$ cat config.mk
export PLATFORM = ihp-sg13g2
export DESIGN_NAME = gfx256_fragment
export DESIGN_NICKNAME = d
export VERILOG_FILES = /design/src/rtl/gfx256_fragment.sv
export SDC_FILE = /design/constraint.sdc
export NUM_CORES = 2
export LEC_CHECK = 0
export BUFFER_PORTS_ARGS = -buffer_cell sg13g2_buf_2
export CAP_MARGIN = 10
export CELL_PAD_IN_SITES_DETAIL_PLACEMENT = 1
export CELL_PAD_IN_SITES_GLOBAL_PLACEMENT = 1
export CORE_ASPECT_RATIO = 0.9
export CORE_MARGIN = 20
export CORE_UTILIZATION = 50
export DETAILED_ROUTE_END_ITERATION = 12
export PLACE_DENSITY_LB_ADDON = 0.1
export SETUP_SLACK_MARGIN = 0.3
export SYNTH_ARGS = -nofsm -noshare
export SYNTH_HDL_FRONTEND = slang
export SYNTH_SLANG_ARGS = --single-unit
export TNS_END_PERCENT = 10
$ cat constraint.sdc
create_clock -name clk_i -period 12.34 [get_ports clk_i]
set_input_delay 1.234 -clock clk_i [delete_from_list [all_inputs] [get_ports clk_i]]
set_output_delay 1.234 -clock clk_i [all_outputs]
set_load 0.05 [all_outputs]
$ cat src/rtl/gfx256_fragment.sv
// gfx256_fragment: fragment stage behind clip/z-cull.
// Takes one pixel at a time. When texturing is enabled it fetches one texel through
// the wishbone reader (256-bit lines), drops colorkeyed texels, and hands the pixel
// to the blender over a write/ack handshake. It acks upstream once per pixel.
module gfx256_fragment #(
  parameter int point_width = 16
) (
  input  logic                   clk_i,
  input  logic                   rst_i,
  // configuration
  input  logic                   texture_enable_i,
  input  logic [31:0]            tex0_base_i,
  input  logic [point_width-1:0] tex0_size_x_i,
  input  logic [point_width-1:0] tex0_size_y_i,
  input  logic [1:0]             color_depth_i,
  input  logic                   colorkey_enable_i,
  input  logic [31:0]            colorkey_i,
  // pixel from clip stage
  input  logic [point_width-1:0] pixel_x_i,
  input  logic [point_width-1:0] pixel_y_i,
  input  logic [point_width-1:0] pixel_z_i,
  input  logic [point_width-1:0] u_i,
  input  logic [point_width-1:0] v_i,
  input  logic [7:0]             a_i,
  input  logic [31:0]            color_i,
  input  logic                   write_i,
  output logic                   ack_o,
  // texture reader
  output logic [31:0]            texture_addr_o,
  output logic                   texture_request_o,
  input  logic                   texture_ack_i,
  input  logic [255:0]           texture_data_i,
  input  logic                   wbm_busy_i,
  // blender
  output logic [point_width-1:0] pixel_x_o,
  output logic [point_width-1:0] pixel_y_o,
  output logic [point_width-1:0] pixel_z_o,
  output logic [7:0]             a_o,
  output logic [31:0]            color_o,
  output logic                   write_o,
  input  logic                   ack_i
);

  typedef enum logic [2:0] {
    IDLE,
    ADDR1,
    ADDR2,
    TEX_READ,
    WRITE
  } state_t;

  localparam logic [point_width-1:0] one_pw = point_width'(1);

  state_t                 state;
  logic [point_width-1:0] u_r;
  logic [point_width-1:0] v_r;
  logic                   ck_en_r;
  logic [31:0]            ck_r;
  logic [1:0]             depth_r;
  logic [31:0]            offset_r;
  logic [4:0]             byte_off_r;

  logic [point_width-1:0]   size_x_m1;
  logic [point_width-1:0]   size_y_m1;
  logic [point_width-1:0]   u_c;
  logic [point_width-1:0]   v_c;
  logic [2*point_width-1:0] row_prod;
  logic [31:0]              lin_idx;
  logic [31:0]              offset_c;
  logic [287:0]             line_ext;
  logic [31:0]              texel_raw;
  logic [31:0]              texel;
  logic [31:0]              key_masked;
  logic                     keyed;

  // Clamp (u,v) into the texture and turn the texel index into a byte offset.
  always_comb begin
    // NOTE: every signal driven here gets a value on every path, so no latch is inferred.
    size_x_m1 = tex0_size_x_i - one_pw;
    size_y_m1 = tex0_size_y_i - one_pw;
    u_c       = (u_r > size_x_m1) ? size_x_m1 : u_r;
    v_c       = (v_r > size_y_m1) ? size_y_m1 : v_r;
    row_prod  = {{point_width{1'b0}}, v_c} * {{point_width{1'b0}}, tex0_size_x_i};
    lin_idx   = 32'(row_prod) + 32'(u_c);
    case (color_depth_i)
      2'd0:    offset_c = lin_idx;
      2'd1:    offset_c = lin_idx << 1;
      default: offset_c = lin_idx << 2;
    endcase
  end

  // Pick the texel out of the returned line and compare it with the colorkey.
  always_comb begin
    // Zero padding above the line keeps the 32-bit window in range for any byte offset.
    line_ext  = {32'b0, texture_data_i};
    texel_raw = line_ext[{1'b0, byte_off_r, 3'b000} +: 32];
    case (depth_r)
      2'd0: begin
        texel      = {24'b0, texel_raw[7:0]};
        key_masked = {24'b0, ck_r[7:0]};
      end
      2'd1: begin
        texel      = {16'b0, texel_raw[15:0]};
        key_masked = {16'b0, ck_r[15:0]};
      end
      default: begin
        texel      = texel_raw;
        key_masked = ck_r;
      end
    endcase
    keyed = ck_en_r & (texel == key_masked);
  end

  // Pixel sequencing FSM. All outputs are registered.
  always_ff @(posedge clk_i) begin
    // NOTE: state registers use non-blocking assignments, so every read sees the pre-edge value.
    if (!rst_i) begin
      state             <= IDLE;
      ack_o             <= 1'b0;
      write_o           <= 1'b0;
      texture_request_o <= 1'b0;
      texture_addr_o    <= '0;
      pixel_x_o         <= '0;
      pixel_y_o         <= '0;
      pixel_z_o         <= '0;
      a_o               <= '0;
      color_o           <= '0;
      u_r               <= '0;
      v_r               <= '0;
      ck_en_r           <= 1'b0;
      ck_r              <= '0;
      depth_r           <= '0;
      offset_r          <= '0;
      byte_off_r        <= '0;
    end else begin
      ack_o <= 1'b0;
      case (state)
        IDLE: begin
          // The ack_o gate stops the pixel that was just acked from being taken a second time.
          if (write_i && !ack_o) begin
            pixel_x_o <= pixel_x_i;
            pixel_y_o <= pixel_y_i;
            pixel_z_o <= pixel_z_i;
            a_o       <= a_i;
            color_o   <= color_i;
            u_r       <= u_i;
            v_r       <= v_i;
            ck_en_r   <= colorkey_enable_i;
            ck_r      <= colorkey_i;
            if (texture_enable_i && (tex0_size_x_i != '0) && (tex0_size_y_i != '0)) begin
              state <= ADDR1;
            end else begin
              write_o <= 1'b1;
              state   <= WRITE;
            end
          end
        end
        ADDR1: begin
          offset_r <= offset_c;
          depth_r  <= color_depth_i;
          state    <= ADDR2;
        end
        ADDR2: begin
          texture_addr_o <= tex0_base_i + {5'b0, offset_r[31:5]};
          byte_off_r     <= offset_r[4:0];
          state          <= TEX_READ;
        end
        TEX_READ: begin
          if (!texture_request_o) begin
            // A new request may only start while the reader is idle.
            if (!wbm_busy_i) texture_request_o <= 1'b1;
          end else if (texture_ack_i) begin
            texture_request_o <= 1'b0;
            if (keyed) begin
              ack_o <= 1'b1;
              state <= IDLE;
            end else begin
              color_o <= texel;
              write_o <= 1'b1;
              state   <= WRITE;
            end
          end
        end
        WRITE: begin
          if (ack_i) begin
            write_o <= 1'b0;
            ack_o   <= 1'b1;
            state   <= IDLE;
          end
        end
        default: state <= IDLE;
      endcase
    end
  end

endmodule

## Word-level counts from Yosys, hierarchy flattened

Cells that the tools add are included.

- $lt $le $gt $ge: 2
- Div/mod/pow operators: 0
- Add/sub/neg operators: 4
- $mul: 1
- Bitwise gates (word level): 1
- Shift operators: 1
- Eq/ne operators: 13
- Reductions and logical operators: 15
- Multiplexer cells: 32

Operator list:

| kind | number |
|---|---|
| $shiftx 288x9->32 | 1 |
| $pmux 32 s2 | 4 |
| $mux 32 | 4 |
| $add 32x16->32 | 1 |
| $add 32x27->32 | 1 |
| $eq 32x32->1 | 1 |
| $gt 16x16->1 | 2 |
| $mul 16x16->32 | 1 |
| $mux 16 | 2 |
| $reduce_bool 16->1 | 2 |
| $sub 16x1->16 const B | 2 |
| $mux 3 | 6 |
| $pmux 3 s5 | 1 |
| $mux 1 | 13 |
| $ne 2x2->1 const B | 6 |
| $reduce_and 7->1 | 1 |
| $eq 3x2->1 const B | 2 |
| $reduce_and 5->1 | 1 |
| $eq 2x1->1 const B | 2 |
| $logic_not 2->1 | 2 |
| $reduce_and 4->1 | 1 |
| $eq 3x1->1 const B | 1 |
| $eq 3x3->1 const B | 1 |
| $logic_and 1x1->1 | 3 |
| 8 further kinds | 8 |

- Logic and storage cells: 86
- Bits in latches: 0
- Output and inout port bits: 123
- RAM bits: 0
- Memories: 0
- Input port bits: 482
- Register bits after elaboration: 230
- ROM bits: 0

## Depth between registers and ports, before layout

- Depth after elaboration: 8
- Gate-level depth with buffers: 48
- Gate-level depth less buffers: 32

## Worst setup path after synthesis

OpenSTA, ideal clock, no wires.

- Path type: input-to-reg
- From: in tex0_size_y_i[0]
- To: reg offset_r[31]
- Data arrival time: 6102 ps
- Cell stages on the path: 43
- Path buffers: 11
- Library setup time: 126 ps
- Required time: 12214 ps
- Setup slack: 6112 ps
- Path through: buf_4 or4_1 buf_4 nor4_2 nand3_1 a221oi_1 o21ai_1 a21oi_2 a21o_2 buf_8 buf_8 buf_8 nand4_1 a221oi_1 or3_1 buf_2 a22oi_1 o21ai_1 (+7 left out) a22oi_1 or4_1 buf_4 or2_1 buf_2 nor2_1 o21ai_1 nand2_2 o21ai_1 a21o_2 buf_8 a21o_1 buf_4 and3_1 nor4_2 nor3_2 o21ai_1 a21oi_1

- Word-level cells in the longest chain between the ends: 6

RTL lines:

| element | RTL line | RTL |
|---|---|---|
| start: declaration | 14 | `input logic [point_width-1:0] tex0_size_y_i,` |
| $sub 16x1->16 (*) | 80 | `size_y_m1 = tex0_size_y_i - one_pw;` |
| $gt 16x16->1 | 82 | `v_c = (v_r > size_y_m1) ? size_y_m1 : v_r;` |
| $mux 16 (*) | 82 |  |
| $mul 16x16->32 (*) | 83 | `row_prod = {{point_width{1'b0}}, v_c} * {{point_width{1'b0}}, tex0_size_x_i};` |
| $add 32x16->32 (*) | 84 | `lin_idx = 32'(row_prod) + 32'(u_c);` |
| $pmux 32 s2 (*) | 85 | `case (color_depth_i)` |
| end signal: assignment | 159 | `offset_r <= offset_c;` |
| end: declaration | 60 | `logic [31:0] offset_r;` |

Mark *: on every way between the ends. The rest lies on a longest branch, timed or not.
A chain may end at the register's enable or synchronous reset.

## Worst setup path after layout

- From: in tex0_size_y_i[2]
- To: reg offset_r[31]

Same word-level chain as after synthesis.

==> impl_metrics.yaml <==
sta:
  setup_viol: 0
  drv_fanout: 0
  hold_ws_ps: 293
  relSlewSlack_pct: 53.5
  fin_crit_sh_pct: 62.9
  rsz0062_at_grt: "false"
  hold_violations: 0
  setup_tns_ps: 0
  slew_violations: 0
  fmax_ghz: 0.129
  period_needed_ps: 7760
  fin_worst_skew_ps: 14.8
  worst_slew_pin_slew_ps: 1170
floorplanning:
  die_h_um: 381
  core_area_um2: 127000
  rows: 89
  io_pins: 605
  nWellTaps: 0
  start_util_pct: 50.8
  die_w_um: 419
  die-area_um2: 160000
placement:
  postPlaceCellArea_um2: 68700
  place_hpwl_um: 172000
  port-buffer-count: 604
  routabilityCongestion: 0.632
power:
  powerDensity_nw_per_um2: 89.2
  ir_drop_mv: 4.23
  total_power_mw: 6.30
  p_leak_nw: 3270
yosys:
  synth_cells: 5147
  synth.cell_area_um2: 64700
  synth_common_cells: "743 x nand2_1, 475 x a21oi_1, 467 x buf_1"
  ys_top_cells_by_area: "dfrbpq_1 17%, mux2_1 9.2%, xnor2_1 8.7%, nand2_1 8.3%, mux4_1 7.2%"
  muxShareOfSynthArea_pct: 16.5
  synth_comb_area_leader: "simple AND/OR/NAND/NOR gates"
  avgSynthCellArea_um2: 12.6
  yosys.area_share.simple_pct: 25.9
  ys_types: 44
  synthFlopType: "dfrbpq_1"
  synth_most_common_cell: "nand2_1"
  ys_seq_elements: 230
  synth_xor_area_share_pct: 11.7
  ys_seq_area_share_pct: 17.4
  synth_top_area_share_pct: 17.4
  synth_compound_area_share_pct: 18.3
  synth_warnings: 1
  synth_top_area_cell: "dfrbpq_1"
global_route:
  track_usage_pct: 15.4
  grt_max_degree: 9
  grt_pass1_vias: 39200
  grt_pass1_wl_um: 289000
  antenna_found_initial: 0
  overflow: 0
critical_path:
  crit_slowest_cell: "nor4_1"
  worstPathRequired_ps: 12480
  reg2reg_depth: 32
  cp_top_family: "simple AND/OR/NAND/NOR gates"
  worst-endpoint-arrival_ps: 7900
  worstSetupEndpointType: "flip-flop"
  startpoint: "tex0_size_y_i[2]"
  reg2reg_slack_ps: 5970
  cpMostUsedCell: "a21oi_1"
  max_stage_delay_ps: 790
  crit_end: "offset_r[31]$_SDFFE_PN0P_"
  cp_num_cells: 34
  setup.worst_path.class: "input pin to flip-flop"
  cp_num_buf_inv: 2
  crit_fanout: 8
  r2r_start: "v_r[14]$_SDFFE_PN0P_"
  critPathLaunchType: "input pin"
  timing.rr.end: "offset_r[31]$_SDFFE_PN0P_"
drt:
  drt_iter0_drc: 2498
  vias: 38300
  ant_nets: 0
  routed.top_layer: "Metal5"
  wl_metal3_um: 91300
  wl_per_cell_um: 34.5
  route.detailed.drc: 0
  metal2Wirelength_um: 95900
  drt_pass1_iterations: 5
  metal4WireLength_um: 10800
  wl_um: 199000
  via_per_inst: 6.65
cells_and_area:
  nNetsFinal: 6242
  design_area_um2: 70600
  area_delta_synth_final_pct: 9.05
  drive_above_1_share_pct: 11.9
  final_util_pct: 55.4
  antennaDiodeCount: 0
  fillers: 9519
clock_tree:
  cts_setup_buffers: 0
  cts_made_buffers: 38
  cts_buffer_depth: 3
  h-tree-depth: 3
  cts_tree: "done"
  cts.clk_slew.worst_paths_ps: 20
  clock_latency_ps: 280
  cts_hold_buf: 0
  clockRootBuffer: "buf_16"
  cts_sinks: 230
  cts_resized: 0
outcome:
  status: "complete, no violations"
hold_path:
  hp-class: "flip-flop to flip-flop"
job:
  max_cap_violations: 0
## per-layer routing
metal | global-route usage [%] | up-vias
Metal1 | - | 19000
Metal2 | 35.9 | 18100
Metal4 | 0.974 | 62
Metal5 | 0.238 | -
Metal3 | 25.7 | 1178
## cell families after synthesis
family / after synthesis
multiplexers: 452
other: 1
buffers and inverters: 773
AO/OA/AOI/OAI: 1194
AND/OR/NAND/NOR: 1977
XOR/XNOR: 520
flip-flops: 230
## placed cells by master, fill, tap and decap left out, drive strengths merged, types with 98 or more instances in the layout
master,n
nand3,175
and2,141
a22oi,109
buf,1016
xnor2,390
mux2,329
dfrbpq,230
tiehi,230
mux4,123
nor2,382
xor2,130
o21ai,424
a21oi,488
a21o,98
inv,143
nand2,750
## registers in the layout, summed over array words and instances, names as in the netlist, 2 cells and up
name            cells
a_o                 8
texture_addr_o     32
offset_r           32
state               3
pixel_y_o          16
pixel_z_o          16
u_r                16
v_r                16
pixel_x_o          16
ck_r               32
color_o            32
depth_r             2
byte_off_r          5
## stage by stage
step	cells	setup WS (ps)
2_1_floorplan	5376	6110
3_3_place_gp	5720	4720
3_5_place_dp	5720	4480
4_1_cts	5762	4800
5_1_grt	5762	4140
6_report	5762	4580
## power by group
part           total (mW)  internal [mW]  switching (mW)
sequential           1.36           1.26          0.0978
clock               0.743          0.484           0.257
combinational        4.19           1.57            2.62
total                6.30           3.31            2.98
## final cells by class
cell class              count  area (µm²)  area share, %
tie cells                 230        1670           2.36
inverters                 142         777           1.10
multi-input cells        4143       46900           66.4
clock buffers              41        1860           2.63
clock inverters             1        7.26         0.0103
flip-flops and latches    230       11300           16.0
repair buffers            975        8170           11.6
## worst min-delay path: cells and delay by family (launching register included)
family           cells  cell delay (ps)
AO/OA/AOI/OAI        1               50
flip-flops           1              170
AND/OR/NAND/NOR      1               40
## worst min-delay path by stage
stage                               startpoint                               to  cells past startpoint
2_1_floorplan         offset_r[3]$_SDFFE_PN0P_       byte_off_r[3]$_SDFFE_PN0P_                      2
3_3_place_gp    texture_addr_o[2]$_SDFFE_PN0P_   texture_addr_o[2]$_SDFFE_PN0P_                      2
3_5_place_dp   texture_addr_o[16]$_SDFFE_PN0P_  texture_addr_o[16]$_SDFFE_PN0P_                      2
4_1_cts         texture_addr_o[7]$_SDFFE_PN0P_   texture_addr_o[7]$_SDFFE_PN0P_                      2
5_1_grt             pixel_y_o[13]$_SDFFE_PN0P_       pixel_y_o[13]$_SDFFE_PN0P_                      2
6_report        texture_addr_o[7]$_SDFFE_PN0P_   texture_addr_o[7]$_SDFFE_PN0P_                      2
Note: power is estimated with default switching activity, not from simulation.
